### src/rtl/reg_if_id.sv
// -----------------------------------------------------------------------------
// reg_if_id
//   IF/ID pipeline register between fetch and decode. Captures the fetched
//   instruction and PC+4 on each rising edge, and hands them to decode one
//   cycle later. It supports:
//     - stall  : hold the current contents (hazard unit request)
//     - flush  : insert a bubble (taken branch/jump resolved in ID)
//     - a valid bit and a 2-bit occupancy state
//   It also keeps three saturating performance counters.
//
//   Per-edge priority is flush > stall > load.
//
// Parameters
//   NOP_INSTR : instruction word injected on reset/flush (sll $0,$0,0)
//   CNT_W     : performance counter width, legal range 8..32
//
// Ports
//   clk       in   system clock, rising-edge active
//   rst       in   asynchronous, active-high reset
//   stall     in   hold request from the hazard unit
//   flush     in   kill the instruction being fetched
//   Instr_IF  in   [31:0] instruction from fetch
//   pc4_IF    in   [31:0] PC+4 from fetch
//   Instr_ID  out  [31:0] registered instruction to decode
//   pc4_ID    out  [31:0] registered PC+4 to decode
//   valid_ID  out  Instr_ID holds a real instruction, not a bubble
//   state_ID  out  [1:0] 0 EMPTY, 1 VALID, 2 HELD
//   cnt_fetch out  [CNT_W-1:0] instructions accepted into ID
//   cnt_stall out  [CNT_W-1:0] cycles with stall=1 and flush=0
//   cnt_flush out  [CNT_W-1:0] cycles with flush=1
//
// Optional build macro
//   IF_ID_TRACE_EN : when defined, every rising edge with rst=0 prints one
//                    simulation line (action, pc4_ID-4, Instr_ID after the
//                    update). This is simulation-only code, and it does not
//                    change pipeline or counter behaviour.
// -----------------------------------------------------------------------------
`timescale 1ns/1ps

module reg_if_id #(
  parameter logic [31:0] NOP_INSTR = 32'h0000_0000,
  parameter int unsigned CNT_W     = 32
) (
  input  logic             clk,
  input  logic             rst,
  input  logic             stall,
  input  logic             flush,
  input  logic [31:0]      Instr_IF,
  input  logic [31:0]      pc4_IF,
  output logic [31:0]      Instr_ID,
  output logic [31:0]      pc4_ID,
  output logic             valid_ID,
  output logic [1:0]       state_ID,
  output logic [CNT_W-1:0] cnt_fetch,
  output logic [CNT_W-1:0] cnt_stall,
  output logic [CNT_W-1:0] cnt_flush
);

  typedef enum logic [1:0] {
    ST_EMPTY = 2'd0,
    ST_VALID = 2'd1,
    ST_HELD  = 2'd2
  } state_t;

  state_t state;

  assign state_ID = state;

  // Saturating increment: once the counter reaches all-ones it sticks there
  // instead of wrapping back to zero.
  function automatic logic [CNT_W-1:0] sat_inc(input logic [CNT_W-1:0] c);
    return (&c) ? c : c + CNT_W'(1);
  endfunction

  // NOTE: sequential state uses non-blocking assignments only. Every
  // register in this block, including the counters, is cleared on the
  // asynchronous reset.
  always_ff @(posedge clk or posedge rst) begin
    if (rst) begin
      Instr_ID  <= NOP_INSTR;
      pc4_ID    <= '0;
      valid_ID  <= 1'b0;
      state     <= ST_EMPTY;
      cnt_fetch <= '0;
      cnt_stall <= '0;
      cnt_flush <= '0;
    end else if (flush) begin
      // Flush beats stall, so a killed slot can never be preserved by a hold.
      Instr_ID  <= NOP_INSTR;
      pc4_ID    <= '0;
      valid_ID  <= 1'b0;
      state     <= ST_EMPTY;
      cnt_flush <= sat_inc(cnt_flush);
    end else if (stall) begin
      // Data and valid hold. A bubble being held stays EMPTY; it is not HELD.
      state     <= valid_ID ? ST_HELD : ST_EMPTY;
      cnt_stall <= sat_inc(cnt_stall);
    end else begin
      Instr_ID  <= Instr_IF;
      pc4_ID    <= pc4_IF;
      valid_ID  <= 1'b1;
      state     <= ST_VALID;
      cnt_fetch <= sat_inc(cnt_fetch);
    end
  end

`ifdef IF_ID_TRACE_EN
  // The post-edge values are rebuilt from the pre-edge values, so the line
  // printed matches what the register holds after this edge.
  always @(posedge clk) begin
    if (!rst) begin
      if (flush)
        $display("[%0t] IF/ID FLUSH pc=%08h instr=%08h", $time,
                 32'h0 - 32'd4, NOP_INSTR);
      else if (stall)
        $display("[%0t] IF/ID HOLD  pc=%08h instr=%08h", $time,
                 pc4_ID - 32'd4, Instr_ID);
      else
        $display("[%0t] IF/ID LOAD  pc=%08h instr=%08h", $time,
                 pc4_IF - 32'd4, Instr_IF);
    end
  end
`endif

endmodule

### config.mk
export PLATFORM = ihp-sg13g2
export DESIGN_NAME = reg_if_id
export DESIGN_NICKNAME = d
export VERILOG_FILES = /design/src/rtl/reg_if_id.sv
export SDC_FILE = /design/constraint.sdc
export NUM_CORES = 1
export LEC_CHECK = 0
export BUFFER_PORTS_ARGS = -buffer_cell sg13g2_buf_2
export CORE_ASPECT_RATIO = 1.4
export CORE_MARGIN = 20
export CORE_UTILIZATION = 54
export CTS_BUF_LIST = sg13g2_buf_4
export CTS_CLUSTER_SIZE = 7
export DETAILED_ROUTE_END_ITERATION = 16
export PLACE_DENSITY = 0.84
export SKIP_LAST_GASP = 1
export SYNTH_ARGS = -nofsm -noshare
export SYNTH_HDL_FRONTEND = slang
export SYNTH_SLANG_ARGS = --single-unit
### constraint.sdc
create_clock -name clk -period 4.5 [get_ports clk]
set_input_delay 0.45 -clock clk [delete_from_list [all_inputs] [get_ports clk]]
set_output_delay 0.45 -clock clk [all_outputs]
set_load 0.005 [all_outputs]
==> results_tabular.tex, run 1 <==
\begin{tabular}{lr}
\hline
Metric & Value \\
\hline
\multicolumn{2}{l}{\textbf{Pwr}} \\
Portion of total power attributed to sequential cells & 0.679 \\
Net Sw Frac & 0.178 \\
Power Density & 193 nW/um\^{}2 \\
Gate power share & 0.082 \\
Clk network pwr share & 0.239 \\
Max rail drop VDD & 1.54 mV \\
Design internal power & 0.00262 W \\
Leakage power total & 611 nW \\
Switching power of the nets & 0.000566 W \\
\multicolumn{2}{l}{\textbf{Global route}} \\
Metal2 routing resource usage after global routing & 0.258 \\
Metal4 Usage GRT & 0.000917 \\
Antenna violations before repair & 0 \\
First-pass GRT wire length & 43.8 mm \\
Pin count of the biggest net entering global routing & 17 \\
Most heavily used metal layer in global routing & Metal2 \\
Metal3 usage & 0.141 \\
Vias in the first global route & 6,169 \\
Combined global-route utilization of all metal layers & 0.0962 \\
Global route total overflow & 0 \\
\multicolumn{2}{l}{\textbf{STA}} \\
Share of the clock period used by the worst path & 0.394 \\
Minimum clock period after layout & 1770 ps \\
Max-slew violations & 0 \\
Peak Freq & 564 MHz \\
Final hold slack & 235 ps \\
Final Hold Violating Endpoints & 0 \\
Setup-failing EPs final & 0 \\
Worst slew margin & 0.839 \\
Total Negative Setup Slacks & 0 ps \\
Number of max-fanout violations in the final report & 1 \\
Setup repair after global routing missed its margin & no \\
Worst-Margin Slew & 404 ps \\
Slack of the critical path & 2730 ps \\
Worst clock skew on the final layout & 8.40 ps \\
\multicolumn{2}{l}{\textbf{Layout}} \\
Nets@finish & 1,104 \\
Footprint of the flip-flops and latches & 7990 um\^{}2 \\
\# diodes & 0 \\
Share of cells above drive strength 1 & 0.283 \\
Multi-input combinational cell area & 5210 um\^{}2 \\
Fill count & 1,228 \\
Most frequent cells in the layout & buf\_2 (230), dfrbpq\_1 (163), nand2\_1 (94) \\
Signed area change from the synthesized netlist to the final layout & 20.9\% \\
Most common library cell in the layout ignoring fill and taps & buf\_2 \\
Final cell utilization of the core & 0.666 \\
\multicolumn{2}{l}{\textbf{Clocking}} \\
Number of buffers between clock root and the deepest sink & 3 \\
TritonCTS buffer count & 49 \\
Number of levels in the clock H-tree & 5 \\
Number of post-CTS setup repair buffers & 0 \\
Clock tree from TritonCTS & built \\
Clk Tree Root Cell & buf\_4 \\
Clock Sink Count & 163 \\
Skew-Pair Late Insertion Delay & 380 ps \\
Number of gates given a new drive strength after cts & 0 \\
Hold-fix buffers at CTS & 0 \\
Clock edge transition at the registers on the reported setup and hold paths & 50 ps \\
\multicolumn{2}{l}{\textbf{Place}} \\
Count of port buffers added during placement & 230 \\
Post-place setup slack & 2340 ps \\
Hpwl dp & 22.8 mm \\
Final weighted congestion in routability-driven placement & 0.590 \\
\multicolumn{2}{l}{\textbf{Status}} \\
Violated checks & max-fanout violations \\
Result of the run & complete, but fails checks \\
\multicolumn{2}{l}{\textbf{Worst setup path}} \\
Number of gates on the worst path with buffers counted & 8 \\
CP Class & input pin to flip-flop \\
Delay-heaviest family, CP & simple AND/OR/NAND/NOR gates \\
Worst path arrival time & 2030 ps \\
Critical R2R Capture & cnt\_stall[25] \\
Start point of the critical path & flush \\
Req. time, crit path & 4760 ps \\
Buffers and inverters on the worst path & 3 \\
Kind of launch point of the worst setup path & input pin \\
Critical-path maximum fanout & 7 \\
R2r worst-path depth & 6 \\
Most numerous cell on the critical path & buf\_1 \\
Minimum setup slack among reg-to-reg paths & 2810 ps \\
CP Capture Type & flip-flop \\
Startpoint of the worst register-to-register path & cnt\_stall[2] \\
Stage delay of the slowest cell on the critical path & 360 ps \\
Crit path capture & cnt\_stall[25] \\
Cell type of the slowest stage on the worst timing path & nand4\_1 \\
Critical-path cell list & buf\_2, buf\_1, nand3b\_1, nor4\_2, nand4\_1, buf\_1, nor4\_1, xor2\_1 \\
\multicolumn{2}{l}{\textbf{Yosys}} \\
Cell area after synthesis & 13,700 um\^{}2 \\
Mean Syn Cell Area & 18.4 um\^{}2 \\
YS warnings & 1 \\
Number of instances in the synthesized netlist & 741 \\
Post-Syn Nets & 809 \\
Sequential share of the synthesized area & 0.584 \\
Count of cell types in the netlist & 30 \\
Synth Register Bits & 163 \\
\multicolumn{2}{l}{\textbf{Detailed routing}} \\
Total routed wirelength & 28.7 mm \\
DRC & 0 \\
Iteration count of the initial detailed-routing pass & 4 \\
Detail-routed via count per cell & 5.93 \\
Final routed wire length divided by cell count & 27.7 um \\
Count of antenna-violating nets left after detailed routing & 0 \\
Vias after detailed routing & 6,145 \\
Initial drt markers & 312 \\
\multicolumn{2}{l}{\textbf{Die}} \\
Initial cell density of the core & 0.551 \\
Vert. Die Dim & 228 um \\
Die Footprint & 39,800 um\^{}2 \\
Floorplan Core Area & 24,800 um\^{}2 \\
Number of rows in the core area & 49 \\
Count of boundary I/O pins & 231 \\
Number of well-tap cells placed & 0 \\
Width of the die & 174 um \\
\multicolumn{2}{l}{\textbf{Hold path}} \\
Classification of the worst-slack hold path & input pin to flip-flop \\
\multicolumn{2}{l}{\textbf{Flow run}} \\
Max-capacitance violation count & 0 \\
\hline
\end{tabular}
metrics by stage:
stage / cells / total power (W) / cell area [um^2]
4_1_cts: 1037 / 0.00319 / 16500
3_5_place_dp: 985 / 0.00245 / 15800
5_1_grt: 1037 / 0.00329 / 16500
6_report: 1037 / 0.00318 / 16500
3_3_place_gp: 985 / 0.00244 / 15800
2_1_floorplan: 741 / 0.00230 / 13700
layout make-up:
type	count	share of cell area
clock buffers	49	0.0430
clock inverters	3	0.000988
inverters	19	0.00626
multi-input cells	516	0.315
flip-flops and latches	163	0.483
repair buffers	287	0.151
kinds of logic after synthesis:
| family | count (synthesis) | share of synthesized area |
|---|---|---|
| and+or+nand+nor | 348 | 0.239 |
| DFF | 163 | 0.584 |
| AOI/OAI and AO/OA | 99 | 0.0665 |
| buffers and inverters | 62 | 0.0348 |
| xor gates and xnor gates | 61 | 0.0648 |
| muxes | 8 | 0.0106 |
state kept, by name (all words and copies together), names as in the netlist:
signal     count
valid_ID       1
cnt_flush     32
cnt_stall     32
cnt_fetch     32
state_ID       2
Instr_ID      32
pc4_ID        32
how the worst min path moves through the flow:
| stage | start | end | slack, ps | cells past startpoint |
|---|---|---|---|---|
| final | pc4_IF[10] | pc4_ID[10] | 230 | 3 |
| after global routing | pc4_IF[10] | pc4_ID[10] | 200 | 3 |
| after CTS | pc4_IF[27] | pc4_ID[27] | 230 | 3 |
| after detailed placement | cnt_stall[25] | cnt_stall[25] | 280 | 1 |
| after global placement | cnt_stall[10] | cnt_stall[10] | 270 | 1 |
| after floorplan | valid_ID | state_ID[1] | 270 | 1 |
tightest hold or removal path, stage by stage:
cell and delay (ps):
buf_2 60, nand2b_1 30, a21oi_1 50
synthesized netlist by cell type, drive strengths merged:
| cell | number | area share |
|---|---|---|
| inv | 19 | 0.0076 |
| nor4 | 14 | 0.018 |
| buf | 43 | 0.027 |
| a21o | 3 | 0.0028 |
| nor2 | 25 | 0.014 |
| and4 | 12 | 0.013 |
| a21oi | 85 | 0.056 |
| mux2 | 8 | 0.011 |
| xnor2 | 38 | 0.040 |
| nand4 | 31 | 0.025 |
| xor2 | 23 | 0.024 |
| dfrbpq | 163 | 0.58 |
| or2 | 5 | 0.0033 |
| nand2 | 94 | 0.050 |
| o21ai | 11 | 0.0073 |
| nor3 | 18 | 0.013 |
| nand3b | 4 | 0.0037 |
| nand3 | 35 | 0.023 |
| or3 | 1 | 0.00093 |
| or4 | 1 | 0.0011 |
| and3 | 9 | 0.0084 |
| nand2b | 68 | 0.045 |
| nor2b | 6 | 0.0040 |
| and2 | 25 | 0.017 |
layer usage:
metal	vias to the layer above	wire (um)
Metal3	85	12300
Metal2	2816	16000
Metal5	-	7
Metal1	3239	-
Metal4	5	337
power by group through the flow:
stage	clock network (W)	logic, W	registers (W)
floorplan	0	0.000115	0.00218
global placement	0	0.000258	0.00218
detailed placement	0	0.000265	0.00218
CTS	0.000763	0.000265	0.00216
global route	0.000825	0.000291	0.00217
finish	0.000761	0.000261	0.00216
No activity file was read; power rests on OpenSTA's default activity.
==> run 2, diff against run 1 <==
--- a/config.mk
+++ b/config.mk
@@ -8,11 +8,11 @@
 export BUFFER_PORTS_ARGS = -buffer_cell sg13g2_buf_2
 export CORE_ASPECT_RATIO = 1.4
 export CORE_MARGIN = 20
-export CORE_UTILIZATION = 54
+export CORE_UTILIZATION = 49
 export CTS_BUF_LIST = sg13g2_buf_4
 export CTS_CLUSTER_SIZE = 7
 export DETAILED_ROUTE_END_ITERATION = 16
-export PLACE_DENSITY = 0.84
+export PLACE_DENSITY = 0.8
 export SKIP_LAST_GASP = 1
 export SYNTH_ARGS = -nofsm -noshare
 export SYNTH_HDL_FRONTEND = slang
==> constraint.sdc (replaced) <==
create_clock -name clk -period 1.45 [get_ports clk]
set_input_delay 0.145 -clock clk [delete_from_list [all_inputs] [get_ports clk]]
set_output_delay 0.145 -clock clk [all_outputs]
set_load 0.005 [all_outputs]
==> run 2 against run 1 <==
The run still ends with max-fanout violations unresolved. Sequential share of layout area fell by 3.9 points. Clock power rose to 3.1 times the previous value. Clock skew is 9.8 ps higher. Critical endpoint is now cnt_flush[6].
==> results_tabular.tex, run 2 (same netlist as run 1, synthesis figures left out) <==
\begin{tabular}{lr}
\hline
Metric & Value \\
\hline
\multicolumn{2}{l}{\textbf{Place}} \\
Final weighted congestion in routability-driven placement & 0.619 (was 0.590) \\
Count of port buffers added during placement & 230 (unchanged) \\
Hpwl dp & 23.4 mm (was 22.8 mm) \\
Placed standard-cell area & 16,100 um\^{}2 (was 15,800 um\^{}2) \\
\multicolumn{2}{l}{\textbf{Layout}} \\
Nets@finish & 1,218 (was 1,104) \\
\# diodes & 0 (unchanged) \\
Share of cells above drive strength 1 & 0.262 (was 0.283) \\
Most common library cell in the layout ignoring fill and taps & buf\_2 (unchanged) \\
Most frequent cells in the layout & buf\_2 (234), dfrbpq\_1 (162), buf\_1 (100) (was buf\_2 (230), dfrbpq\_1 (163), nand2\_1 (94)) \\
Final cell utilization of the core & 0.664 (was 0.666) \\
Total non-filler cell area in the finished layout & 18,000 um\^{}2 (was 16,500 um\^{}2) \\
Signed area change from the synthesized netlist to the final layout & 31.6\% (was 20.9\%) \\
\multicolumn{2}{l}{\textbf{Clocking}} \\
Skew-Pair Late Insertion Delay & 390 ps (was 380 ps) \\
Clk Tree Root Cell & buf\_4 (unchanged) \\
TritonCTS buffer count & 49 (unchanged) \\
Number of levels in the clock H-tree & 5 (unchanged) \\
Clock edge transition at the registers on the reported setup and hold paths & 40 ps (was 50 ps) \\
Clock Sink Count & 163 (unchanged) \\
Number of buffers between clock root and the deepest sink & 3 (unchanged) \\
Clock tree from TritonCTS & built (unchanged) \\
\multicolumn{2}{l}{\textbf{Detailed routing}} \\
DRC & 0 (unchanged) \\
Iteration count of the initial detailed-routing pass & 4 (unchanged) \\
Detail-routed via count per cell & 5.90 (was 5.93) \\
Vias after detailed routing & 6,787 (was 6,145) \\
Initial drt markers & 491 (was 312) \\
Total routed wirelength & 33.2 mm (was 28.7 mm) \\
Final routed wire length divided by cell count & 28.8 um (was 27.7 um) \\
Count of antenna-violating nets left after detailed routing & 0 (unchanged) \\
\multicolumn{2}{l}{\textbf{STA}} \\
Setup-failing EPs final & 0 (unchanged) \\
Minimum clock period after layout & 1380 ps \\
Worst slew margin & 0.875 (was 0.839) \\
Max-slew violations & 0 (unchanged) \\
Peak Freq & 727 MHz \\
Worst-Margin Slew & 313 ps (was 404 ps) \\
Share of the clock period used by the worst path & 0.948 \\
Final hold slack & 95.2 ps (was 235 ps) \\
Worst clock skew on the final layout & 18.2 ps (was 8.40 ps) \\
Number of max-fanout violations in the final report & 1 (unchanged) \\
Setup repair after global routing missed its margin & yes (was no) \\
Final Hold Violating Endpoints & 0 (unchanged) \\
\multicolumn{2}{l}{\textbf{Worst setup path}} \\
Kind of launch point of the worst setup path & flip-flop (was input pin) \\
Stage delay of the slowest cell on the critical path & 240 ps (was 360 ps) \\
Req. time, crit path & 1700 ps (was 4760 ps) \\
Critical-path cell list & nand4\_1, buf\_1, nor4\_1, nand3\_1, buf\_1, nand4\_1, xnor2\_1 (was buf\_2, buf\_1, nand3b\_1, nor4\_2, nand4\_1, buf\_1, nor4\_1, xor2\_1) \\
Critical-path maximum fanout & 7 (unchanged) \\
Cell type of the slowest stage on the worst timing path & dfrbpq\_1 (was nand4\_1) \\
CP Class & flip-flop to flip-flop (was input pin to flip-flop) \\
Worst path arrival time & 1630 ps (was 2030 ps) \\
CP Capture Type & flip-flop (unchanged) \\
\multicolumn{2}{l}{\textbf{Global route}} \\
Global route total overflow & 0 (unchanged) \\
Pin count of the biggest net entering global routing & 17 (unchanged) \\
Antenna violations before repair & 0 (unchanged) \\
Combined global-route utilization of all metal layers & 0.102 (was 0.0962) \\
First-pass GRT wire length & 50.2 mm (was 43.8 mm) \\
Vias in the first global route & 6,763 (was 6,169) \\
\multicolumn{2}{l}{\textbf{Die}} \\
Count of boundary I/O pins & 231 (unchanged) \\
Number of rows in the core area & 51 (was 49) \\
Die Footprint & 43,000 um\^{}2 (was 39,800 um\^{}2) \\
Number of well-tap cells placed & 0 (unchanged) \\
Vert. Die Dim & 238 um (was 228 um) \\
Floorplan Core Area & 27,100 um\^{}2 (was 24,800 um\^{}2) \\
Initial cell density of the core & 0.504 (was 0.551) \\
Width of the die & 181 um (was 174 um) \\
\multicolumn{2}{l}{\textbf{Pwr}} \\
Max rail drop VDD & 16.0 mV (was 1.54 mV) \\
Leakage power total & 697 nW (was 611 nW) \\
Power Density & 560 nW/um\^{}2 (was 193 nW/um\^{}2) \\
Overall Power & 0.0101 W (was 0.00318 W) \\
\multicolumn{2}{l}{\textbf{Hold path}} \\
Classification of the worst-slack hold path & input pin to flip-flop (unchanged) \\
\multicolumn{2}{l}{\textbf{Flow run}} \\
Max-capacitance violation count & 0 (unchanged) \\
\multicolumn{2}{l}{\textbf{Status}} \\
Violated checks & max-fanout violations (unchanged) \\
Result of the run & complete, but fails checks (unchanged) \\
\hline
\end{tabular}
[run 2: changes by cell type in the layout (fill, tap and decap cells not counted), sizes merged]
cell         delta
dlygate4sd3    +66
buf            +48
[run 2: cell type report]
type,instances,area [um^2]
Fill cell,1261,9120
Sequential cell,163,7990
Timing Repair Buffer,401,3940
Clock buffer,49,711
Inverter,19,109
Multi-Input combinational cell,516,5230
Clock inverter,3,16.3
[run 2: worst paths after layout]
path	from	to	slack, ps	cells after the start
hold / removal	stall	state_ID[0]	100	3
min in group asynchronous	rst	pc4_ID[14]	140	3
hold reg to reg	cnt_fetch[25]	cnt_fetch[25]	290	1
max in group asynchronous	rst	pc4_ID[21]	860	4
setup reg to reg	cnt_flush[3]	cnt_flush[6]	70	7
setup / recovery	cnt_flush[3]	cnt_flush[6]	70	7
[run 2: timing repair]
item / in CTS / in global routing
resized for setup: 1 / 3
endpoints found under the hold margin: 65 / 0
endpoints found under the setup margin: 3 / 20
pin swaps: 0 / 8
hold buffers: 66 / 0
setup buffers: 0 / 6
[run 2: metal layers]
layer,routed length [um],track usage,vias up
Metal1,-,-,3463
Metal2,18200,0.269,3138
Metal3,13700,0.146,186
Metal4,1330,0.00690,0
Metal5,0,0,-
[run 2: power by group]
| part | switching, W | internal, W | total, W |
|---|---|---|---|
| Sequential | 0.000191 | 0.00647 | 0.00667 |
| Clock | 0.00114 | 0.00124 | 0.00238 |
| Combinational | 0.000498 | 0.000526 | 0.00102 |
[run 2: critical path, delay by kind of cell, from the launching register on]
kind | cells | cell delay [ps]
XOR/XNOR | 1 | 90
buffers and inverters | 2 | 280
flip-flops | 1 | 240
AND/OR/NAND/NOR | 4 | 640
[run 2: per-stage QoR]
stage	std cells	setup slack, ps	TNS (ps)
2_1_floorplan	741	150	0
3_3_place_gp	1027	85.3	0
3_5_place_dp	1027	-5.93	-17.1
4_1_cts	1145	63.3	0
5_1_grt	1151	-11.9	-21.1
6_report	1151	74.8	0
==> run 3, diff against run 2 <==
--- a/config.mk
+++ b/config.mk
@@ -5,14 +5,15 @@
 export SDC_FILE = /design/constraint.sdc
 export NUM_CORES = 1
 export LEC_CHECK = 0
+export ABC_AREA = 1
 export BUFFER_PORTS_ARGS = -buffer_cell sg13g2_buf_2
 export CORE_ASPECT_RATIO = 1.4
 export CORE_MARGIN = 20
-export CORE_UTILIZATION = 49
+export CORE_UTILIZATION = 57
 export CTS_BUF_LIST = sg13g2_buf_4
 export CTS_CLUSTER_SIZE = 7
 export DETAILED_ROUTE_END_ITERATION = 16
-export PLACE_DENSITY = 0.8
+export PLACE_DENSITY = 0.87
 export SKIP_LAST_GASP = 1
 export SYNTH_ARGS = -nofsm -noshare
 export SYNTH_HDL_FRONTEND = slang
==> constraint.sdc (replaced) <==
create_clock -name clk -period 1.8 [get_ports clk]
set_input_delay 0.18 -clock clk [delete_from_list [all_inputs] [get_ports clk]]
set_output_delay 0.18 -clock clk [all_outputs]
set_load 0.005 [all_outputs]
==> run 3 against run 2 <==
The flow finishes with violations (max-fanout violations, negative setup slack). Core utilization increased by 18 points. Sequential power down 18%. Count of clock-buffer cells in the layout unchanged. Clock skew increased by 1.1 ps. Synthesized area up 2.1%. Worst setup slack lost 1000 ps. Combinational power grew 37%. Critical path depth is 15 higher. Wire length up 32%. Via count up 28%. First-iteration DRC count up 46%. Critical path type unchanged. Largest power group unchanged. Highest routed layer is now Metal5.
==> results_tabular.tex, run 3 <==
\begin{tabular}{lr}
\hline
Metric & Value \\
\hline
\multicolumn{2}{l}{\textbf{Worst setup path}} \\
Stage delay of the slowest cell on the critical path & 200 ps (was 240 ps) \\
Critical-path maximum fanout & 7 (unchanged) \\
CP Class & flip-flop to flip-flop (unchanged) \\
Worst path arrival time & 3020 ps (was 1630 ps) \\
Critical-path cell list & nand2\_2, nor2b\_2, nand2\_2, nor2b\_2, nand2\_2, nor2b\_2, nand2\_2, nor3\_2, nand3\_1, buf\_1, nor3\_2, nand4\_1, nor3\_2, nand3\_1, nor2\_2, nand4\_1, nor2\_2, nand4\_1, buf\_2, nand2\_2, buf\_8, xnor2\_1 (was nand4\_1, buf\_1, nor4\_1, nand3\_1, buf\_1, nand4\_1, xnor2\_1) \\
Req. time, crit path & 2050 ps (was 1700 ps) \\
Cell type of the slowest stage on the worst timing path & dfrbpq\_2 (was dfrbpq\_1) \\
CP Capture Type & flip-flop (unchanged) \\
Kind of launch point of the worst setup path & flip-flop (unchanged) \\
Most numerous cell on the critical path & nand2\_2 \\
\multicolumn{2}{l}{\textbf{Clocking}} \\
Number of buffers between clock root and the deepest sink & 3 (unchanged) \\
Skew-Pair Late Insertion Delay & 390 ps (about the same) \\
Clock tree from TritonCTS & built (unchanged) \\
Clock edge transition at the registers on the reported setup and hold paths & 50 ps (was 40 ps) \\
TritonCTS buffer count & 49 (unchanged) \\
Number of levels in the clock H-tree & 5 (unchanged) \\
Clk Tree Root Cell & buf\_4 (unchanged) \\
Clock Sink Count & 163 (unchanged) \\
\multicolumn{2}{l}{\textbf{Yosys}} \\
Mean Syn Cell Area & 16.9 um\^{}2 (was 18.4 um\^{}2) \\
Count of cell types in the netlist & 24 (was 30) \\
Synth Register Bits & 163 (unchanged) \\
Number of instances in the synthesized netlist & 824 (was 741) \\
Sequential share of the synthesized area & 0.572 (was 0.584) \\
YS warnings & 1 (unchanged) \\
Main area contributors after synthesis & dfrbpq\_1 (57\%), nand2\_1 (9.5\%), xnor2\_1 (7.3\%) (was dfrbpq\_1 (58\%), a21oi\_1 (5.6\%), nand2\_1 (5.0\%)) \\
Dominant cell type by area after synthesis & dfrbpq\_1 (unchanged) \\
Cell area after synthesis & 13,900 um\^{}2 (was 13,700 um\^{}2) \\
Most used standard cell by instance count after synthesis & nand2\_1 (was dfrbpq\_1) \\
Top FF cell, synth & dfrbpq\_1 (unchanged) \\
Post-Syn Nets & 892 (was 809) \\
Top cells by count, synth & nand2\_1 (183), dfrbpq\_1 (163), inv\_1 (123) (was dfrbpq\_1 (163), nand2\_1 (94), a21oi\_1 (85)) \\
Proportion of netlist area held by the largest area contributor & 0.572 (was 0.584) \\
\multicolumn{2}{l}{\textbf{Global route}} \\
Global route total overflow & 0 (unchanged) \\
First-pass GRT wire length & 62.3 mm (was 50.2 mm) \\
Vias in the first global route & 8,204 (was 6,763) \\
Combined global-route utilization of all metal layers & 0.145 (was 0.102) \\
Pin count of the biggest net entering global routing & 17 (unchanged) \\
Antenna violations before repair & 0 (unchanged) \\
\multicolumn{2}{l}{\textbf{Status}} \\
Result of the run & complete, but fails checks (unchanged) \\
Violated checks & max-fanout violations, negative setup slack (was max-fanout violations) \\
\multicolumn{2}{l}{\textbf{Die}} \\
Count of boundary I/O pins & 231 (unchanged) \\
Number of rows in the core area & 48 (was 51) \\
Die Footprint & 38,800 um\^{}2 (was 43,000 um\^{}2) \\
Initial cell density of the core & 0.582 (was 0.504) \\
Vert. Die Dim & 225 um (was 238 um) \\
Floorplan Core Area & 24,000 um\^{}2 (was 27,100 um\^{}2) \\
Width of the die & 172 um (was 181 um) \\
Number of well-tap cells placed & 0 (unchanged) \\
\multicolumn{2}{l}{\textbf{Detailed routing}} \\
Initial drt markers & 719 (was 491) \\
DRC & 0 (unchanged) \\
Iteration count of the initial detailed-routing pass & 5 (was 4) \\
Max Used Layer & Metal5 (was Metal4) \\
Total routed wirelength & 43.8 mm (was 33.2 mm) \\
Count of antenna-violating nets left after detailed routing & 0 (unchanged) \\
Final routed wire length divided by cell count & 30.5 um (was 28.8 um) \\
Wire length on Metal2 & 22.9 mm (was 18.2 mm) \\
Metal3 routed wirelength & 16.3 mm (was 13.7 mm) \\
Detail Route Metal4 WL & 4.56 mm (was 1.33 mm) \\
Vias after detailed routing & 8,659 (was 6,787) \\
Detail-routed via count per cell & 6.04 (was 5.90) \\
\multicolumn{2}{l}{\textbf{STA}} \\
Worst slew margin & 0.859 (was 0.875) \\
Share of the clock period used by the worst path & 1.54 (was 0.948) \\
Minimum clock period after layout & 2770 ps (was 1380 ps) \\
Final Hold Violating Endpoints & 0 (unchanged) \\
Worst clock skew on the final layout & 19.3 ps (was 18.2 ps) \\
Worst-Margin Slew & 355 ps (was 313 ps) \\
Max-slew violations & 0 (unchanged) \\
Peak Freq & 361 MHz (was 727 MHz) \\
Setup repair after global routing missed its margin & yes (unchanged) \\
Slack of the critical path & -971 ps (was 74.8 ps) \\
Total Negative Setup Slacks & -59,360 ps (was 0 ps) \\
Setup-failing EPs final & 89 (was 0) \\
Number of max-fanout violations in the final report & 1 (unchanged) \\
\multicolumn{2}{l}{\textbf{Layout}} \\
Fill count & 715 (was 1,261) \\
Nets@finish & 1,500 (was 1,218) \\
Signed area change from the synthesized netlist to the final layout & 45.1\% (was 31.6\%) \\
Most frequent cells in the layout & buf\_1 (257), buf\_2 (249), dfrbpq\_1 (155) (was buf\_2 (234), dfrbpq\_1 (162), buf\_1 (100)) \\
\# diodes & 0 (unchanged) \\
Total non-filler cell area in the finished layout & 20,200 um\^{}2 (was 18,000 um\^{}2) \\
Share of cells above drive strength 1 & 0.317 (was 0.262) \\
Most common library cell in the layout ignoring fill and taps & buf\_1 (was buf\_2) \\
\multicolumn{2}{l}{\textbf{Flow run}} \\
Max-capacitance violation count & 0 (unchanged) \\
\multicolumn{2}{l}{\textbf{Place}} \\
Post-place setup slack & -556 ps (was -5.93 ps) \\
Final weighted congestion in routability-driven placement & 0.606 (was 0.619) \\
Hpwl dp & 24.7 mm (was 23.4 mm) \\
Count of port buffers added during placement & 230 (unchanged) \\
Placed standard-cell area & 17,000 um\^{}2 (was 16,100 um\^{}2) \\
\multicolumn{2}{l}{\textbf{Pwr}} \\
Leakage power total & 430 nW (was 697 nW) \\
Max rail drop VDD & 9.54 mV (was 16.0 mV) \\
Power Density & 439 nW/um\^{}2 (was 560 nW/um\^{}2) \\
\multicolumn{2}{l}{\textbf{Hold path}} \\
Classification of the worst-slack hold path & input pin to flip-flop (unchanged) \\
\hline
\end{tabular}
[run 3: repair_timing]
| item | in CTS | in global routing |
|---|---|---|
| hold buffers | 64 | 0 |
| setup buffers | 123 | 31 |
| pin swaps | 17 | 48 |
| hold endpoints to repair | 64 | 0 |
| gates cloned | 0 | 0 |
| resized for setup | 37 | 62 |
| endpoints found under the setup margin | 69 | 89 |
[run 3: metal layers]
layer | vias to the layer above | global-route usage
Metal1 | 3942 | -
Metal2 | 4139 | 0.392
Metal3 | 572 | 0.186
Metal4 | 6 | 0.0263
Metal5 | - | 0
[run 3: final cells by class]
type,instances,area (um^2),area share
clock inverter,4,21.8,0.00108
multi-input combinational,506,5220,0.258
sequential,163,8000,0.395
timing repair buffer,589,5600,0.277
clock buffer,49,711,0.0351
inverter,123,689,0.0341
[run 3: power breakdown]
group	total [W]	switching, W	internal (W)
sequential	0.00550	0.000175	0.00532
clock	0.00198	0.000982	0.00100
combinational	0.00140	0.000727	0.000674
total	0.00888	0.00188	0.00700
[run 3: through the flow]
stage | std cells | hold WS (ps) | util | total power, W
global route | 1434 | 8.98 | 0.845 | 0.00914
global placement | 1176 | 277 | 0.710 | 0.00651
floorplan | 824 | 250 | - | 0.00599
detailed placement | 1176 | 282 | 0.710 | 0.00656
finish | 1434 | 21.0 | 0.845 | 0.00888
CTS | 1415 | 10.6 | 0.829 | 0.00862
[run 3: worst paths after layout]
| kind | cells past startpoint | slack [ps] | from | to |
|---|---|---|---|---|
| worst max-delay path | 22 | -970 | cnt_flush[0] | cnt_flush[0] |
| worst min-delay path | 3 | 20 | pc4_IF[22] | pc4_ID[22] |
| worst max register to register | 22 | -970 | cnt_flush[0] | cnt_flush[0] |
| worst min register to register | 2 | 290 | pc4_ID[6] | pc4_ID[6] |
| max in group asynchronous | 5 | 1110 | rst | Instr_ID[30] |
| min in group asynchronous | 3 | 170 | rst | cnt_flush[23] |
[run 3: critical path: cells and delay by family (launching register included)]
kind          cells  cell delay, ps
xor+xnor          1              90
flops             1             200
buf+inv           3             340
simple gates     18            1970
[run 3: logic make-up (layout without fill, tap and decap cells)]
family	Yosys count	count (layout)	synth area share
compound gates	103	103	0.0670
xor+xnor	85	85	0.0884
buf+inv	155	765	0.0825
flops	163	163	0.572
simple gates	318	318	0.190
